File: config.mk
export PLATFORM = ihp-sg13g2
export DESIGN_NAME = rl_dmp_dccm_rmw_merge
export DESIGN_NICKNAME = d
export VERILOG_FILES = /design/src/rtl/rl_dmp_dccm_rmw_merge_pkg.sv /design/src/rtl/rl_dmp_dccm_ecc_encoder.sv /design/src/rtl/rl_dmp_dccm_rmw_merge.sv
export SDC_FILE = /design/constraint.sdc
export NUM_CORES = 1
export LEC_CHECK = 0
export ABC_AREA = 1
export BUFFER_PORTS_ARGS = -buffer_cell sg13g2_buf_4
export CAP_MARGIN = 25
export CORE_AREA = 25 25 155 158
export DETAILED_ROUTE_END_ITERATION = 16
export DIE_AREA = 0 0 180 183
export MAX_ROUTING_LAYER = Metal4
export PLACE_DENSITY_LB_ADDON = 0.08
export SLEW_MARGIN = 10
export SYNTH_ARGS = -nofsm -noshare
export SYNTH_HDL_FRONTEND = slang
export SYNTH_SLANG_ARGS = --single-unit
File: constraint.sdc
create_clock -name clk -period 1.6 [get_ports clk]
set_clock_uncertainty 0.15 [all_clocks]
set_input_delay 0.24 -clock clk [delete_from_list [all_inputs] [get_ports clk]]
set_output_delay 0.24 -clock clk [all_outputs]
set_load 0.005 [all_outputs]
File: src/rtl/rl_dmp_dccm_rmw_merge_pkg.sv
// Shared DMP DCCM store-path definitions: geometry, RMW state encoding, byte merge.
package rl_dmp_dccm_rmw_merge_pkg;

    localparam int DCCM_DATA_W = 32;
    localparam int DCCM_ADDR_W = 17;
    localparam int DCCM_ECC_W  = 8;

    typedef enum logic [2:0] {
        ST_IDLE,
        ST_RD,
        ST_RWAIT,
        ST_WR,
        ST_DONE,
        ST_ERR
    } state_e;

    // Byte i of the result comes from new_w when be[i] is set, else from old_w.
    function automatic logic [DCCM_DATA_W-1:0] byte_merge(
        input logic [DCCM_DATA_W-1:0]   old_w,
        input logic [DCCM_DATA_W-1:0]   new_w,
        input logic [DCCM_DATA_W/8-1:0] be
    );
        logic [DCCM_DATA_W-1:0] res;
        res = old_w;
        for (int i = 0; i < DCCM_DATA_W/8; i++) begin
            if (be[i]) begin
                res[8*i +: 8] = new_w[8*i +: 8];
            end
        end
        return res;
    endfunction

endpackage

File: src/rtl/rl_dmp_dccm_ecc_encoder.sv
// DCCM check-bit generator over data and word address (combinational, no backpressure).
// ecc[5:0]: Hamming position parity, data bit j at position j+1, addr bit i at i+33; ecc[6]/ecc[7]: data/addr overall parity.
module rl_dmp_dccm_ecc_encoder
    import rl_dmp_dccm_rmw_merge_pkg::*;
(
    input  logic [DCCM_DATA_W-1:0] data,
    input  logic [DCCM_ADDR_W-1:0] addr,
    output logic [DCCM_ECC_W-1:0]  ecc
);

    logic [5:0] pos;

    always_comb begin
        ecc = '0;
        pos = '0;
        for (int j = 0; j < DCCM_DATA_W; j++) begin
            pos = 6'(j + 1);
            for (int k = 0; k < 6; k++) begin
                if (pos[k]) ecc[k] = ecc[k] ^ data[j];
            end
            ecc[6] = ecc[6] ^ data[j];
        end
        for (int i = 0; i < DCCM_ADDR_W; i++) begin
            pos = 6'(i + 33);
            for (int k = 0; k < 6; k++) begin
                if (pos[k]) ecc[k] = ecc[k] ^ addr[i];
            end
            ecc[7] = ecc[7] ^ addr[i];
        end
    end

endmodule

File: src/rtl/rl_dmp_dccm_rmw_merge.sv
// DCCM store read-modify-write: full words written directly, partial words read, merged, re-encoded.
// Optional held-word bypass for back-to-back partial stores: RL_DMP_DCCM_RMW_BYPASS_EN.
module rl_dmp_dccm_rmw_merge
    import rl_dmp_dccm_rmw_merge_pkg::*;
(
    input  logic                               clk,
    input  logic                               rst_a,
    input  logic                               req_valid,
    output logic                               req_ready,
    input  logic [DCCM_ADDR_W-1:0]             req_addr,
    input  logic [DCCM_DATA_W-1:0]             req_wdata,
    input  logic [DCCM_DATA_W/8-1:0]           req_be,
    output logic                               dccm_req,
    output logic                               dccm_we,
    output logic [DCCM_ADDR_W-1:0]             dccm_addr,
    output logic [DCCM_ECC_W+DCCM_DATA_W-1:0]  dccm_wdata,
    input  logic                               dccm_gnt,
    input  logic                               rd_valid,
    input  logic [DCCM_DATA_W-1:0]             rd_data,
    input  logic                               rd_dbe,
    output logic                               done_valid,
    output logic                               done_err,
    input  logic                               bypass_inv
);

    state_e                   state_q, state_d;
    logic [DCCM_ADDR_W-1:0]   addr_q, addr_d;
    logic [DCCM_DATA_W-1:0]   word_q, word_d;
    logic [DCCM_DATA_W/8-1:0] be_q, be_d;
    logic [DCCM_ECC_W-1:0]    ecc;
    logic                     byp_hit;
    logic [DCCM_DATA_W-1:0]   byp_word;

`ifdef RL_DMP_DCCM_RMW_BYPASS_EN
    logic                   held_vld_q, held_vld_d;
    logic [DCCM_ADDR_W-1:0] held_addr_q, held_addr_d;
    logic [DCCM_DATA_W-1:0] held_word_q, held_word_d;

    assign byp_hit  = held_vld_q && !bypass_inv && (held_addr_q == req_addr);
    assign byp_word = held_word_q;

    // An external invalidate wins over a write completing in the same cycle.
    always_comb begin
        held_vld_d  = held_vld_q;
        held_addr_d = held_addr_q;
        held_word_d = held_word_q;
        if (state_q == ST_WR && dccm_gnt) begin
            held_vld_d  = 1'b1;
            held_addr_d = addr_q;
            held_word_d = word_q;
        end
        if (state_q == ST_ERR || bypass_inv) begin
            held_vld_d = 1'b0;
        end
    end

    always_ff @(posedge clk or negedge rst_a) begin
        if (!rst_a) begin
            held_vld_q  <= 1'b0;
            held_addr_q <= '0;
            held_word_q <= '0;
        end else begin
            held_vld_q  <= held_vld_d;
            held_addr_q <= held_addr_d;
            held_word_q <= held_word_d;
        end
    end
`else
    logic unused_bypass_inv;
    assign unused_bypass_inv = bypass_inv;
    assign byp_hit           = 1'b0;
    assign byp_word          = '0;
`endif

    always_comb begin
        state_d = state_q;
        addr_d  = addr_q;
        word_d  = word_q;
        be_d    = be_q;
        case (state_q)
            ST_IDLE: begin
                if (req_valid) begin
                    addr_d = req_addr;
                    word_d = req_wdata;
                    be_d   = req_be;
                    if (req_be == 4'hF) begin
                        state_d = ST_WR;
                    end else if (req_be == 4'h0) begin
                        state_d = ST_DONE;
                    end else if (byp_hit) begin
                        word_d  = byte_merge(byp_word, req_wdata, req_be);
                        state_d = ST_WR;
                    end else begin
                        state_d = ST_RD;
                    end
                end
            end
            ST_RD: begin
                if (dccm_gnt) state_d = ST_RWAIT;
            end
            ST_RWAIT: begin
                if (rd_valid) begin
                    if (rd_dbe) begin
                        state_d = ST_ERR;
                    end else begin
                        word_d  = byte_merge(rd_data, word_q, be_q);
                        state_d = ST_WR;
                    end
                end
            end
            ST_WR: begin
                if (dccm_gnt) state_d = ST_DONE;
            end
            ST_DONE: state_d = ST_IDLE;
            ST_ERR:  state_d = ST_IDLE;
            default: state_d = ST_IDLE;
        endcase
    end

    always_ff @(posedge clk or negedge rst_a) begin
        if (!rst_a) begin
            state_q <= ST_IDLE;
            addr_q  <= '0;
            word_q  <= '0;
            be_q    <= '0;
        end else begin
            state_q <= state_d;
            addr_q  <= addr_d;
            word_q  <= word_d;
            be_q    <= be_d;
        end
    end

    rl_dmp_dccm_ecc_encoder u_ecc (
        .data (word_q),
        .addr (addr_q),
        .ecc  (ecc)
    );

    // Address and data come straight from flops, so they cannot move while a request waits for grant.
    assign req_ready  = (state_q == ST_IDLE);
    assign dccm_req   = (state_q == ST_RD) || (state_q == ST_WR);
    assign dccm_we    = (state_q == ST_WR);
    assign dccm_addr  = addr_q;
    assign dccm_wdata = {ecc, word_q};
    assign done_valid = (state_q == ST_DONE) || (state_q == ST_ERR);
    assign done_err   = (state_q == ST_ERR);

endmodule

File: ihp-sg13g2_excerpts/config.mk
# Excerpt of ihp-sg13g2/config.mk
# A value set with ?= is a default, which the design's own settings replace.
export DONT_USE_CELLS += \
sg13g2_lgcp_1 \
sg13g2_sighold \
sg13g2_slgcp_1 \
sg13g2_dfrbp_2
export IO_PLACER_V ?= Metal2
export IO_PLACER_H ?= Metal3
export CORE_MARGIN ?= 17.5
export PLACE_DENSITY ?= 0.65
export MIN_ROUTING_LAYER    ?= Metal2
export MAX_ROUTING_LAYER    ?= Metal5
File: ihp-sg13g2_excerpts/tech.lef
# Excerpt of ihp-sg13g2/lef/sg13g2_tech.lef
LAYER Metal1
  TYPE ROUTING ;
  DIRECTION HORIZONTAL ;
  PITCH 0.42 ;
  WIDTH 0.16 ;
END Metal1
LAYER Metal2
  TYPE ROUTING ;
  DIRECTION VERTICAL ;
  PITCH 0.48 ;
  WIDTH 0.20 ;
END Metal2
LAYER Metal3
  TYPE ROUTING ;
  DIRECTION HORIZONTAL ;
  PITCH 0.42 ;
  WIDTH 0.20 ;
END Metal3
LAYER Metal4
  TYPE ROUTING ;
  DIRECTION VERTICAL ;
  PITCH 0.48 ;
  WIDTH 0.20 ;
END Metal4
LAYER Metal5
  TYPE ROUTING ;
  DIRECTION HORIZONTAL ;
  PITCH 0.42 ;
  WIDTH 0.20 ;
END Metal5
# Excerpt of ihp-sg13g2/lef/sg13g2_stdcell.lef
SITE CoreSite
  CLASS CORE ;
  SIZE 0.48 BY 3.78 ;
END CoreSite
File: ihp-sg13g2_excerpts/setRC.tcl
# Excerpt of ihp-sg13g2/setRC.tcl
# kohm/um and pF/um, for estimates until the routed wires are extracted.
set_layer_rc -layer Metal2 -resistance 2.53519E-03 -capacitance 1.69121E-04
set_layer_rc -layer Metal3 -resistance 1.54329E-03 -capacitance 1.82832E-04
set_layer_rc -layer Metal4 -resistance 6.31424E-04 -capacitance 1.66454E-04
set_layer_rc -layer Metal5 -resistance 6.84051E-04 -capacitance 8.57431E-05
set_wire_rc -signal -resistance 2.07259E-03 -capacitance 1.73072E-04
set_wire_rc -clock -resistance 2.48603E-03 -capacitance 1.44812E-04
File: ihp-sg13g2_excerpts/cells.lib
/* Excerpt of the cell library that the flow read, with its values unchanged. Cells: for some kinds
   of gate, the type with the most instances after synthesis of the first run. Some cells of the
   worst setup path after synthesis of the first run are included. Delay tables are given for some
   arcs of that path. Of an arc's conditions, only those that set its delay on the path are kept.
   Other cells, attributes and tables are omitted. */
/* ihp-sg13g2/lib/sg13g2_stdcell_typ_1p20V_25C.lib */
library (sg13g2_stdcell_typ_1p20V_25C) {
  delay_model : table_lookup;
  capacitive_load_unit (1,pf);
  leakage_power_unit : "1pW";
  time_unit : "1ns";
  voltage_unit : "1V";
  input_threshold_pct_fall : 50;
  input_threshold_pct_rise : 50;
  nom_temperature : 25;
  nom_voltage : 1.2;
  output_threshold_pct_fall : 50;
  output_threshold_pct_rise : 50;
  slew_lower_threshold_pct_fall : 20;
  slew_lower_threshold_pct_rise : 20;
  slew_upper_threshold_pct_fall : 80;
  slew_upper_threshold_pct_rise : 80;
  operating_conditions (sg13g2_stdcell_typ_1p20V_25C) {
    process : 1;
    temperature : 25;
    voltage : 1.2;
  }
  lu_table_template (TIMING_DELAY_7x7ds1) {
    variable_1 : input_net_transition;
    variable_2 : total_output_net_capacitance;
  }
  cell (sg13g2_buf_8) {
    area : 23.5872;
    pin (X) {
      direction : "output";
      function : "A";
      timing () {
        related_pin : "A";
        timing_sense : positive_unate;
        timing_type : combinational;
        cell_rise (TIMING_DELAY_7x7ds1) {
          index_1 ("0.0186, 0.0966, 0.174, 0.3294, 0.6408, 1.263, 2.5074");
          index_2 ("0.001, 0.1872, 0.312, 0.5184, 0.864, 1.44, 2.4");
          values ( \
            "0.0558704, 0.128711, 0.172578, 0.244419, 0.365035, 0.565099, 0.898737", \
            "0.0936785, 0.167695, 0.211413, 0.283443, 0.403843, 0.604508, 0.938082", \
            "0.118276, 0.194256, 0.23788, 0.309986, 0.430223, 0.630608, 0.964049", \
            "0.153844, 0.234287, 0.277558, 0.348997, 0.468887, 0.668695, 1.00243", \
            "0.202884, 0.292883, 0.335451, 0.406911, 0.526009, 0.725633, 1.05896", \
            "0.269509, 0.377137, 0.419155, 0.489546, 0.608051, 0.806617, 1.13888", \
            "0.359444, 0.487487, 0.536873, 0.606497, 0.725066, 0.923544, 1.25452" \
          );
        }
      }
    }
    pin (A) {
      direction : "input";
      capacitance : 0.00856578;
      rise_capacitance : 0.00870885;
      fall_capacitance : 0.00842272;
    }
  }
  cell (sg13g2_dfrbpq_1) {
    area : 48.9888;
    cell_leakage_power : 510.516;
    pin (Q) {
      direction : "output";
      function : "IQ";
    }
    pin (CLK) {
      direction : "input";
      capacitance : 0.00276968;
      rise_capacitance : 0.00296935;
      fall_capacitance : 0.00253673;
    }
    pin (D) {
      direction : "input";
      capacitance : 0.00141962;
      rise_capacitance : 0.00140953;
      fall_capacitance : 0.00142972;
    }
    pin (RESET_B) {
      direction : "input";
      capacitance : 0.00508666;
      rise_capacitance : 0.00509659;
      fall_capacitance : 0.00507838;
    }
    ff (IQ,IQN) {
      clear : "RESET_B'";
      clocked_on : "CLK";
      next_state : "D";
    }
  }
  cell (sg13g2_nand2_1) {
    area : 7.2576;
    cell_leakage_power : 81.2456;
    pin (Y) {
      direction : "output";
      function : "!(A*B)";
    }
    pin (A) {
      direction : "input";
      capacitance : 0.00288593;
      rise_capacitance : 0.00292764;
      fall_capacitance : 0.00284422;
    }
    pin (B) {
      direction : "input";
      capacitance : 0.00297812;
      rise_capacitance : 0.00309603;
      fall_capacitance : 0.0028602;
    }
  }
  cell (sg13g2_nand2b_1) {
    area : 9.072;
    pin (Y) {
      direction : "output";
      function : "!(!A_N*B)";
      timing () {
        related_pin : "B";
        timing_sense : negative_unate;
        timing_type : combinational;
        cell_fall (TIMING_DELAY_7x7ds1) {
          index_1 ("0.0186, 0.0966, 0.174, 0.3294, 0.6408, 1.263, 2.5074");
          index_2 ("0.001, 0.0234, 0.039, 0.0648, 0.108, 0.18, 0.3");
          values ( \
            "0.0378554, 0.132506, 0.196462, 0.302053, 0.478916, 0.773413, 1.26427", \
            "0.0611691, 0.167966, 0.232847, 0.338875, 0.515902, 0.81089, 1.30158", \
            "0.0754259, 0.198831, 0.266945, 0.37446, 0.551809, 0.846785, 1.33795", \
            "0.0940075, 0.24977, 0.326231, 0.441276, 0.622631, 0.918241, 1.40941", \
            "0.118875, 0.329258, 0.423382, 0.556032, 0.754215, 1.0608, 1.55492", \
            "0.15409, 0.447406, 0.570418, 0.737968, 0.97323, 1.31611, 1.83709", \
            "0.205912, 0.609021, 0.783527, 1.00924, 1.31097, 1.72908, 2.32408" \
          );
        }
      }
    }
    pin (A_N) {
      direction : "input";
      capacitance : 0.00224218;
      rise_capacitance : 0.0022721;
      fall_capacitance : 0.00221226;
    }
    pin (B) {
      direction : "input";
      capacitance : 0.00302537;
      rise_capacitance : 0.00314371;
      fall_capacitance : 0.00290704;
    }
  }
  cell (sg13g2_xnor2_1) {
    area : 14.5152;
    cell_leakage_power : 194.767;
    pin (Y) {
      direction : "output";
      function : "!(A^B)";
      timing () {
        related_pin : "A";
        timing_sense : positive_unate;
        timing_type : combinational;
        when : "B";
        cell_rise (TIMING_DELAY_7x7ds1) {
          index_1 ("0.0186, 0.0966, 0.174, 0.3294, 0.6408, 1.263, 2.5074");
          index_2 ("0.001, 0.0234, 0.039, 0.0648, 0.108, 0.18, 0.3");
          values ( \
            "0.0729248, 0.140903, 0.184162, 0.255574, 0.375121, 0.574498, 0.906366", \
            "0.10391, 0.172873, 0.216345, 0.287862, 0.407449, 0.606753, 0.939012", \
            "0.125105, 0.195179, 0.238819, 0.31038, 0.43007, 0.62939, 0.961544", \
            "0.155739, 0.228027, 0.271689, 0.343391, 0.463161, 0.66248, 0.994477", \
            "0.198068, 0.277419, 0.320882, 0.392566, 0.512153, 0.711541, 1.04369", \
            "0.25358, 0.345386, 0.390384, 0.462101, 0.581458, 0.78095, 1.11214", \
            "0.325783, 0.438232, 0.486742, 0.560578, 0.68154, 0.882217, 1.21422" \
          );
        }
      }
    }
    pin (A) {
      direction : "input";
      capacitance : 0.00562179;
      rise_capacitance : 0.00565498;
      fall_capacitance : 0.0055886;
    }
    pin (B) {
      direction : "input";
      capacitance : 0.00508831;
      rise_capacitance : 0.00510961;
      fall_capacitance : 0.00506701;
    }
  }
}
---- Cells and area after synthesis of the first run, for the excerpt's cell types ----
cells by type
  cell              count  total area (µm²)
  xnor2_1           106    1,538.6
  dfrbpq_1          56     2,743.4
  nand2_1           47     341.1
  nand2b_1          34     308.4
  buf_8             8      188.7
  other types (21)  227    2,358.7
  all cells         478    7,478.9

---- Cell delays on the worst setup path before layout of the first run ----
Ideal clock, no wire load.
start of the path
  kind .................................... register to output
  clock arrival at the launching flip-flop .. 0.0000 ns
arc by arc
  cell      arc     edge in and out  input slew (ns)  load capacitance (pF)  arc delay (ns)  arrival at the output (ns)
  dfrbpq_1  CLK->Q  rise->rise       0.0000           0.0137                 0.1843          0.1843
  buf_8     A->X    rise->rise       0.0659           0.0238                 0.0878          0.2721
  xnor2_1   B->Y    rise->rise       0.0275           0.0144                 0.1305          0.4026
  xnor2_1   A->Y    rise->rise       0.1508           0.0029                 0.1248          0.5274
  nand2_1   A->Y    rise->fall       0.0762           0.0057                 0.0696          0.5969
  nand2_1   A->Y    fall->rise       0.0543           0.0031                 0.0394          0.6364
  nand2b_1  B->Y    rise->fall       0.0319           0.0085                 0.0743          0.7107
  nand2_1   A->Y    fall->rise       0.0641           0.0059                 0.0516          0.7623
  nand2_1   A->Y    rise->fall       0.0521           0.0028                 0.0483          0.8106
  nand2_1   A->Y    fall->rise       0.0398           0.0082                 0.0510          0.8616
  nand2_1   B->Y    rise->fall       0.0528           0.0029                 0.0540          0.9156
  nand2_1   B->Y    fall->rise       0.0325           0.0050                 0.0430          0.9586
at the end point
  data arrival time ....................... 0.9586 ns
  required time ........................... 1.2100 ns
  slack ................................... 0.2514 ns

==> results of run 1 <==
-- metal layers --
| layer | wire length, µm | track usage | up-vias |
|---|---|---|---|
| Metal5 | 0 | - | - |
| Metal4 | 237 | 0.000949 | 0 |
| Metal3 | 7900 | 0.119 | 43 |
| Metal2 | 10000 | 0.187 | 1592 |
| Metal1 | - | - | 2017 |
-- tightest hold or removal path, stage by stage --
cell and delay [ns]:
buf_4 0.06, nor2_1 0.06, a21oi_1 0.04
-- sequential cells by signal (all words and copies together) (netlist names) --
name,cells
dccm_addr,17
be_q,4
word_q,32
state_q,3
-- per-stage QoR --
stage	util	hold slack (ns)	cell area (µm²)
finish	0.614	0.0341	10200
global route	0.614	0.00138	10200
CTS	0.605	0.0209	10000
detailed placement	0.578	0.134	9590
global placement	0.578	0.131	9590
floorplan	-	0.118	7480
-- cells in the final DEF, fill, tap and decap left out --
cell type  synthesis  layout
buf_8              8       3
and2_1             4       2
mux2_1            16      16
buf_1             15      84
nand2b_2           2       2
o21ai_1           40      40
nor2_2            10      10
nor2b_1            2       2
and2_2             0       2
xor2_1            22      22
nor3_1             3       3
nand4_1            2       2
buf_2              5      14
a21oi_1           34      34
nor3_2             1       1
buf_4              1     161
inv_2              3       3
dfrbpq_1          56      23
xnor2_1          106     106
nand3_1           11      11
a22oi_1            1       1
dfrbpq_2           0      33
nand2b_1          34      34
nand2_2            1      14
nand2_1           47      34
nor2_1            30      30
inv_1             20      20
-- synth_stat cells --
| master | n | area [µm²] |
|---|---|---|
| nand2_1 | 47 | 341 |
| nand3_1 | 11 | 99.8 |
| nor2b_1 | 2 | 18.1 |
| dfrbpq_1 | 56 | 2740 |
| a21oi_1 | 34 | 308 |
| nand2_2 | 1 | 10.9 |
| nor2_2 | 10 | 109 |
| inv_2 | 3 | 21.8 |
| xnor2_1 | 106 | 1540 |
| nor3_1 | 3 | 27.2 |
| buf_8 | 8 | 189 |
| buf_1 | 15 | 109 |
| buf_16 | 4 | 181 |
| and2_1 | 4 | 36.3 |
| inv_1 | 20 | 109 |
| nand4_1 | 2 | 21.8 |
| o21ai_1 | 40 | 363 |
| mux2_1 | 16 | 290 |
| nor3_2 | 1 | 16.3 |
| buf_4 | 1 | 14.5 |
| nand2b_2 | 2 | 29.0 |
| buf_2 | 5 | 45.4 |
| nor2_1 | 30 | 218 |
| a22oi_1 | 1 | 10.8 |
| nand2b_1 | 34 | 308 |
| xor2_1 | 22 | 319 |
-- worst min-delay path by stage --
stage,start,endpoint,cells after the start
floorplan,be_q[0]$_DFFE_PN0P_,be_q[0]$_DFFE_PN0P_,2
global placement,be_q[0]$_DFFE_PN0P_,be_q[0]$_DFFE_PN0P_,2
detailed placement,be_q[0]$_DFFE_PN0P_,be_q[0]$_DFFE_PN0P_,2
CTS,req_addr[14],dccm_addr[14]$_DFFE_PN0P_,2
global route,req_addr[9],dccm_addr[9]$_DFFE_PN0P_,2
finish,req_addr[10],dccm_addr[10]$_DFFE_PN0P_,3
-- kinds of logic after synthesis --
family	Yosys count	synth area share
xor gates and xnor gates	128	0.248
buffers and inverters	56	0.0895
AOI/OAI and AO/OA	75	0.0912
and+or+nand+nor	147	0.165
DFF	56	0.367
muxes	16	0.0388
-- final cells by class --
type                    count  area share
clock buffers               9      0.0128
repair buffers            253       0.296
inverters                  23      0.0128
flip-flops and latches     56       0.275
multi-input cells         366       0.404
-- repair_timing --
action	in CTS	in global routing
cloned	0	0
setup buffers	25	19
gates resized for setup	45	15
endpoints found under the hold margin	0	0
pin swaps	32	33
endpoints found under the setup margin	8	23
==> key figures, run 1 <==
Synthesis
  – Cell variety after synth: 26
  – Post-Syn Instances: 478
  – Yosys reg bits: 56
  – Sequential area share after synthesis: 0.367
  – Syn Area/Cell: 15.6 µm²
  – YS warnings: 1
  – Mapped cell area: 0.00748 mm²
  – Syn Nets: 570

Global routing
  – Total gr overflow: 0
  – First-pass GRT wire length: 27800 µm
  – Vias in the first global route: 3990
  – Antenna violations before repair: 0
  – Largest net degree at the start of global routing: 9
  – Gr usage total: 0.104

Place
  – Post-Place Worst Slack: 0.0348 ns
  – Port bufs: 152
  – Placed cells: 656
  – Detailed-placement wirelength estimate: 15500 µm
  – Routability cong.: 0.679

Setup path
  – Crit-path most repeated cell: nand2_1
  – Critical Path AT: 1.33 ns
  – Register-to-Register Path Depth: 10
  – CP endpoint kind: primary output
  – Slowest stage delay, CP: 0.21 ns
  – Crit path max fanout: 4
  – WP buf/inv: 2
  – R2R setup slack: 0.16 ns
  – Crit path kind: flop to primary output
  – WP depth: 11
  – Worst reg2reg path endpoint: word_q[5]$_DFFE_PN0P_
  – Cells along the critical path: xnor2_1 -> xnor2_1 -> nand2_1 -> nand2_1 -> nand2b_1 -> buf_1 -> nand3_1 -> nand2_1 -> nand2_2 -> nand2_2 -> buf_4
  – Worst Setup SP: word_q[22]$_DFFE_PN0P_
  – Family with the most delay on the worst path: simple AND/OR/NAND/NOR gates
  – Startpoint Class: flop
  – Slowest-stage cell, CP: dfrbpq_2
  – CP endpoint: dccm_wdata[38]
  – Worst path required time: 1.21 ns
  – Worst reg2reg path startpoint: state_q[2]$_DFFE_PN0P_

Floorplanning
  – Die Width: 180 µm
  – Area of the die: 0.0329 mm²
  – Starting Density: 0.451
  – FP Rows: 34
  – Die height: 183 µm
  – I/O pin cnt: 154
  – Core Region: 0.0166 mm²
  – Tap cells: 0

STA
  – Crit share post-route: 1.08
  – Final Max Tran Viols: 0
  – Post-route minimum period: 1.72 ns
  – Post-route setup slack: -0.122 ns
  – Slew @ Worst Pin: 0.234 ns
  – Max-fanout violation count: 0
  – Final setup fails: 7
  – Setup TNS: -0.575 ns
  – Fmax: 581 MHz
  – RSZ-0062 raised after global routing: true
  – Fin. Hold Viols: 0
  – Rel. slew slack: 0.907

Detailed routing
  – WL/cell: 25.7 µm
  – Vias: 3652
  – Drt first pass iters: 5
  – WL final: 18200 µm
  – ANT nets after route: 0
  – 1st-iter DRT viols: 137
  – DRC Markers: 0
  – DR vias/cell: 5.17

Clock network
  – Later-pin clock latency in the skew report: 0.24 ns
  – H-Tree Level Count: 3
  – CTS sink cnt: 56
  – CTS tree: built
  – Max clock buf depth: 2
  – Num CTS Buffers: 9
  – Hold-fix buffers, CTS: 0
  – Clock transition at path regs: 0.05 ns
  – Root buf cell: buf_4

Cells and area
  – Fill count: 906
  – Fraction of layout cells with a size suffix above 1: 0.344
  – Layout Cells excl Fill: 707
  – Antenna fix cells: 0
  – Total Nets Final: 801
  – Area taken by multi-input logic gates: 0.00412 mm²
  – FF+latch area: 0.00280 mm²
  – P&R area growth vs syn: 36.3%

Flow run
  – Max cap viols: 0

Outcome
  – Failing checks: negative setup slack
  – Status: finished with violations

Min path
  – Tightest Hold Check Type: primary input to flop
Power of run 1 is not shown: default switching activity piles up to over one toggle a cycle in this logic, so the estimate is an artifact.
==> run 2: changes to the inputs <==
CORE_AREA = 20 20 150 153   (was 25 25 155 158)
DIE_AREA = 0 0 170 173   (was 0 0 180 183)
==> key figures, run 2 (same netlist as run 1, synthesis figures left out) <==
Floorplanning
  – Area of the die: 0.0294 mm² (was 0.0329 mm²)
  – Tap cells: 0 (unchanged)
  – I/O pin cnt: 154 (unchanged)
  – FP Rows: 34 (unchanged)
  – Die Width: 170 µm (was 180 µm)
  – Core Region: 0.0167 mm² (was 0.0166 mm²)
  – Starting Density: 0.449 (was 0.451)
  – Die height: 173 µm (was 183 µm)

Global routing
  – First-pass GRT wire length: 26500 µm (was 27800 µm)
  – GR Layer Usage Metal2: 0.201 (was 0.187)
  – Most Used Layer, Global Route: Metal2 (unchanged)
  – Total gr overflow: 0 (unchanged)
  – Largest net degree at the start of global routing: 9 (unchanged)
  – GR Util Metal3: 0.126 (was 0.119)
  – Antenna violations before repair: 0 (unchanged)
  – Gr usage total: 0.111 (was 0.104)
  – Grt Metal4 use: 0.00152 (was 0.000949)
  – Vias in the first global route: 3916 (was 3990)

Cells and area
  – Total Nets Final: 795 (was 801)
  – Biggest register: word_q (unchanged)
  – Largest register FFs: 32 (unchanged)
  – P&R area growth vs syn: 36.0% (was 36.3%)
  – Area taken by multi-input logic gates: 0.00412 mm² (about the same)
  – Fill count: 918 (was 906)
  – Most frequent cells in the layout: buf_4, xnor2_1, buf_1 (unchanged)
  – Antenna fix cells: 0 (unchanged)
  – Layout Cells excl Fill: 701 (was 707)
  – FF+latch area: 0.00280 mm² (unchanged)
  – Core Util, Final: 0.611 (was 0.614)
  – Fraction of layout cells with a size suffix above 1: 0.344 (about the same)
  – Most common cell after layout, fill and taps aside: buf_4 (unchanged)

Setup path
  – CP endpoint kind: primary output (unchanged)
  – Worst path required time: 1.21 ns (about the same)
  – Worst Setup SP: word_q[26]$_DFFE_PN0P_ (was word_q[22]$_DFFE_PN0P_)
  – CP endpoint: dccm_wdata[36] (was dccm_wdata[38])
  – Crit path kind: flop to primary output (unchanged)
  – Register-to-Register Path Depth: 9 (was 10)
  – Worst reg2reg path endpoint: word_q[12]$_DFFE_PN0P_ (was word_q[5]$_DFFE_PN0P_)
  – Crit path max fanout: 4 (unchanged)
  – Startpoint Class: flop (unchanged)
  – Critical Path AT: 1.35 ns (was 1.33 ns)
  – R2R setup slack: 0.14 ns (was 0.16 ns)
  – Worst reg2reg path startpoint: state_q[2]$_DFFE_PN0P_ (unchanged)

Detailed routing
  – ANT nets after route: 0 (unchanged)
  – DRC Markers: 0 (unchanged)
  – Vias: 3584 (was 3652)
  – DR vias/cell: 5.11 (was 5.17)
  – Drt first pass iters: 6 (was 5)
  – 1st-iter DRT viols: 146 (was 137)
  – WL/cell: 25.1 µm (was 25.7 µm)
  – WL final: 17600 µm (was 18200 µm)

STA
  – Final hold slack: 0.0318 ns (was 0.0341 ns)
  – RSZ-0062 raised after global routing: true (unchanged)
  – Final setup fails: 8 (was 7)
  – Post-route setup slack: -0.138 ns (was -0.122 ns)
  – Max-fanout violation count: 0 (unchanged)
  – Fmax: 576 MHz (was 581 MHz)
  – Post-route minimum period: 1.74 ns (was 1.72 ns)
  – Setup TNS: -0.558 ns (was -0.575 ns)
  – Crit share post-route: 1.09 (was 1.08)
  – Rel. slew slack: 0.909 (was 0.907)
  – Slew @ Worst Pin: 0.229 ns (was 0.234 ns)
  – Final Max Tran Viols: 0 (unchanged)
  – Fin. Hold Viols: 0 (unchanged)

Clock network
  – CTS sink cnt: 56 (unchanged)
  – Later-pin clock latency in the skew report: 0.24 ns (about the same)
  – Max clock buf depth: 2 (unchanged)
  – Root buf cell: buf_4 (unchanged)
  – Num CTS Buffers: 9 (unchanged)
  – CTS tree: built (unchanged)
  – H-Tree Level Count: 3 (unchanged)
  – Clock transition at path regs: 0.05 ns (about the same)

Outcome
  – Status: finished with violations (unchanged)
  – Failing checks: negative setup slack (unchanged)

Flow run
  – Max cap viols: 0 (unchanged)

Place
  – Detailed-placement wirelength estimate: 14500 µm (was 15500 µm)
  – Port bufs: 152 (unchanged)
  – Routability cong.: 0.687 (was 0.679)
  – Placed cells: 652 (was 656)

Min path
  – Tightest Hold Check Type: primary input to flop (unchanged)
run 2: changes by cell type in the layout (fill, tap and decap cells not counted):
cell,change
and2_1,+1
and2_2,-1
buf_1,-6
buf_2,-2
buf_8,+1
dlygate4sd3_1,+1
run 2: per-stage QoR:
stage	instance area [µm²]	worst slack (ns)
final	10200	-0.138
after global routing	10200	-0.282
after CTS	10100	-0.155
after detailed placement	9560	0.0161
after global placement	9560	0.0701
after floorplan	7480	0.251
run 2: metal layers:
layer	wire [µm]	part of all wire	vias up
Metal1	-	-	2012
Metal3	7540	0.43	29
Metal2	9860	0.56	1543
Metal4	194	0.011	0
Metal5	0	0	-
run 2: cell type report:
type / instances / share of cell area
Timing Repair Buffer: 247 / 0.294
Multi-Input combinational cell: 366 / 0.405
Sequential cell: 56 / 0.276
Inverter: 23 / 0.0128
Clock buffer: 9 / 0.0128
run 2: worst min path at each step:
stage,depth (start not counted),slack (ns),from,to
6_report,2,0.03,req_addr[4],dccm_addr[4]$_DFFE_PN0P_
5_1_grt,2,0.005,req_addr[14],dccm_addr[14]$_DFFE_PN0P_
4_1_cts,3,0.008,req_addr[10],dccm_addr[10]$_DFFE_PN0P_
3_5_place_dp,2,0.13,be_q[2]$_DFFE_PN0P_,be_q[2]$_DFFE_PN0P_
3_3_place_gp,2,0.13,be_q[0]$_DFFE_PN0P_,be_q[0]$_DFFE_PN0P_
2_1_floorplan,2,0.12,be_q[0]$_DFFE_PN0P_,be_q[0]$_DFFE_PN0P_
run 2: timing repair:
| action | 4_1_cts | 5_1_grt |
|---|---|---|
| gates resized for setup | 48 | 9 |
| pin swaps | 41 | 17 |
| hold endpoints to repair | 0 | 1 |
| gates cloned | 0 | 0 |
| setup endpoints to repair | 8 | 13 |
| hold buffers | 0 | 1 |
| setup buffers | 34 | 6 |
run 2: worst max-delay path, cell delays in order, from the launching register on:
cell and delay (ns):
dfrbpq_2 0.22, xnor2_1 0.15, xnor2_1 0.15, nand2_2 0.08
nand2_2 0.04, nand2b_1 0.10, nand2_2 0.06, nand2_2 0.06
nand2_2 0.04, xnor2_1 0.10, buf_4 0.11
Power of run 2 is left out for the same reason.
==> run 3: changes to the inputs <==
CORE_AREA = 17 17 145 148   (was 20 20 150 153)
DIE_AREA = 0 0 162 165   (was 0 0 170 173)
SYNTH_HIERARCHICAL = 1   (was unset)
==> key figures, run 3 <==
Place
  – Detailed-placement wirelength estimate: 14000 µm (was 14500 µm)
  – Port bufs: 152 (unchanged)
  – Post-Place Worst Slack: 0.0807 ns (was 0.0161 ns)
  – Routability cong.: 0.687 (about the same)

STA
  – Post-route minimum period: 1.71 ns (was 1.74 ns)
  – Max-fanout violation count: 0 (unchanged)
  – Slew @ Worst Pin: 0.246 ns (was 0.229 ns)
  – Fmax: 586 MHz (was 576 MHz)
  – Post-route setup slack: -0.108 ns (was -0.138 ns)
  – Final hold slack: 0.0326 ns (was 0.0318 ns)
  – Crit share post-route: 1.07 (was 1.09)
  – RSZ-0062 raised after global routing: true (unchanged)
  – Final setup fails: 8 (unchanged)
  – Fin. Hold Viols: 0 (unchanged)
  – Rel. slew slack: 0.902 (was 0.909)
  – Final Max Tran Viols: 0 (unchanged)

Detailed routing
  – ANT nets after route: 0 (unchanged)
  – Drt first pass iters: 4 (was 6)
  – 1st-iter DRT viols: 155 (was 146)
  – WL/cell: 23.3 µm (was 25.1 µm)
  – DRC Markers: 0 (unchanged)
  – Vias: 3711 (was 3584)
  – DR vias/cell: 5.13 (was 5.11)
  – WL final: 16800 µm (was 17600 µm)

Synthesis
  – Sequential area share after synthesis: 0.380 (was 0.367)
  – Post-Syn Instances: 491 (was 478)
  – Mapped cell area: 0.00722 mm² (was 0.00748 mm²)
  – Syn Nets: 583 (was 570)
  – Count leader, synth: nand2_1 (was xnor2_1)
  – Cell variety after synth: 20 (was 26)
  – Top_reg_cell synth: dfrbpq_1 (unchanged)
  – Most common library cells after synthesis: nand2_1, xnor2_1, dfrbpq_1 (was xnor2_1, dfrbpq_1, nand2_1)
  – Area leader, netlist: dfrbpq_1 (unchanged)
  – Synth top area share: 0.380 (was 0.367)
  – YS warnings: 4 (was 1)
  – Syn Area/Cell: 14.7 µm² (was 15.6 µm²)
  – Largest cells by area after synthesis: dfrbpq_1, xnor2_1, nand2_1, nand3_1, xor2_1 (was dfrbpq_1, xnor2_1, o21ai_1, nand2_1, xor2_1)
  – Yosys reg bits: 56 (unchanged)

Floorplanning
  – Die Width: 162 µm (was 170 µm)
  – Area of the die: 0.0267 mm² (was 0.0294 mm²)
  – FP Rows: 34 (unchanged)
  – Starting Density: 0.440 (was 0.449)
  – Tap cells: 0 (unchanged)
  – I/O pin cnt: 154 (unchanged)
  – Core Region: 0.0164 mm² (was 0.0167 mm²)
  – Die height: 165 µm (was 173 µm)

Global routing
  – Largest net degree at the start of global routing: 9 (unchanged)
  – Antenna violations before repair: 0 (unchanged)
  – First-pass GRT wire length: 26000 µm (was 26500 µm)
  – Total gr overflow: 0 (unchanged)
  – Vias in the first global route: 3946 (was 3916)
  – Gr usage total: 0.120 (was 0.111)

Setup path
  – Critical Path AT: 1.32 ns (was 1.35 ns)
  – Startpoint Class: flop (unchanged)
  – Crit path max fanout: 2 (was 4)
  – Register-to-Register Path Depth: 7 (was 9)
  – Worst path required time: 1.21 ns (about the same)
  – Crit path kind: flop to primary output (unchanged)
  – CP endpoint kind: primary output (unchanged)

Clock network
  – Hold-fix buffers, CTS: 0 (unchanged)
  – Later-pin clock latency in the skew report: 0.24 ns (about the same)
  – Max clock buf depth: 2 (unchanged)
  – CTS tree: built (unchanged)
  – Root buf cell: buf_4 (unchanged)
  – CTS sink cnt: 56 (unchanged)
  – Clock transition at path regs: 0.06 ns (was 0.05 ns)
  – Num CTS Buffers: 9 (unchanged)
  – H-Tree Level Count: 3 (unchanged)

Min path
  – Hold depth: 2 (unchanged)
  – Tightest Hold Check Type: primary input to flop (unchanged)

Cells and area
  – Core Util, Final: 0.621 (was 0.611)
  – Largest register FFs: 32 (unchanged)
  – Total Nets Final: 817 (was 795)
  – Most common cell after layout, fill and taps aside: buf_4 (unchanged)
  – Biggest register: word_q (unchanged)
  – Most frequent cells in the layout: buf_4, nand2_1, xnor2_1 (was buf_4, xnor2_1, buf_1)
  – Antenna fix cells: 0 (unchanged)
  – P&R area growth vs syn: 41.1% (was 36.0%)
  – Fraction of layout cells with a size suffix above 1: 0.333 (was 0.344)

Flow run
  – Max cap viols: 0 (unchanged)

Outcome
  – Failing checks: negative setup slack (unchanged)
  – Status: finished with violations (unchanged)
==> run 3: cell types whose count changed after synthesis, sizes merged, moves of 7 or more <==
| cell | previous run | this run |
|---|---|---|
| nand2b | 36 | 4 |
| a21oi | 34 | 5 |
| nand2 | 48 | 138 |
| xnor2 | 106 | 99 |
| nand3 | 11 | 40 |
| inv | 23 | 49 |
| nor2 | 40 | 4 |
| buf | 33 | 13 |
==> run 3: layer usage <==
metal / track usage / up-vias / routed length [µm]
Metal3: 0.131 / 44 / 7020
Metal1: - / 2050 / -
Metal2: 0.226 / 1617 / 9550
Metal5: - / - / 0
Metal4: 0.00122 / 0 / 273
==> run 3: logic make-up (layout without fill, tap and decap cells) <==
kind of cell | count (synthesis) | count (layout) | share of synthesized area
AND/OR/NAND/NOR | 192 | 192 | 0.213
flip-flops | 56 | 56 | 0.380
XOR/XNOR | 123 | 123 | 0.247
AO/OA/AOI/OAI | 41 | 41 | 0.0515
multiplexers | 17 | 17 | 0.0427
buffers and inverters | 62 | 294 | 0.0663
==> run 3: area by class of cell <==
cell class | count | area (µm²)
clock buffer | 9 | 131
fill | 871 | 6210
inverter | 49 | 270
multi-input combinational | 373 | 4040
sequential | 56 | 2810
timing repair buffer | 236 | 2950
==> run 3: what timing repair did <==
| item | in CTS | in global routing |
|---|---|---|
| endpoints found under the setup margin | 8 | 13 |
| pin swaps | 35 | 31 |
| gates resized for setup | 34 | 15 |
| setup buffers | 15 | 13 |
==> run 3: worst max-delay path: stages (launching register included) <==
cell      delay (ns)
dfrbpq_2        0.20
xor2_1          0.15
buf_2           0.12
xnor2_1         0.09
xnor2_1         0.16
xnor2_1         0.14
xnor2_1         0.12
buf_4           0.11
==> run 3: stage by stage <==
step | cell area (µm²) | instances | TNS (ns)
floorplan | 7220 | 491 | 0
global placement | 9750 | 686 | 0
detailed placement | 9750 | 686 | 0
CTS | 10100 | 710 | -0.814
global route | 10200 | 723 | -1.49
finish | 10200 | 723 | -0.617
==> run 3: path summary, 6_finish.rpt <==
kind	slack, ns	end	start
setup / recovery	-0.11	dccm_wdata[35]	word_q[25]$_DFFE_PN0P_
hold / removal	0.03	dccm_addr[10]$_DFFE_PN0P_	req_addr[10]
setup reg to reg	0.21	word_q[31]$_DFFE_PN0P_	state_q[2]$_DFFE_PN0P_
hold reg to reg	0.15	be_q[1]$_DFFE_PN0P_	be_q[1]$_DFFE_PN0P_
max in group asynchronous	0.79	word_q[11]$_DFFE_PN0P_	rst_a
min in group asynchronous	0.05	dccm_addr[11]$_DFFE_PN0P_	rst_a
Power of run 3 is left out for the same reason.
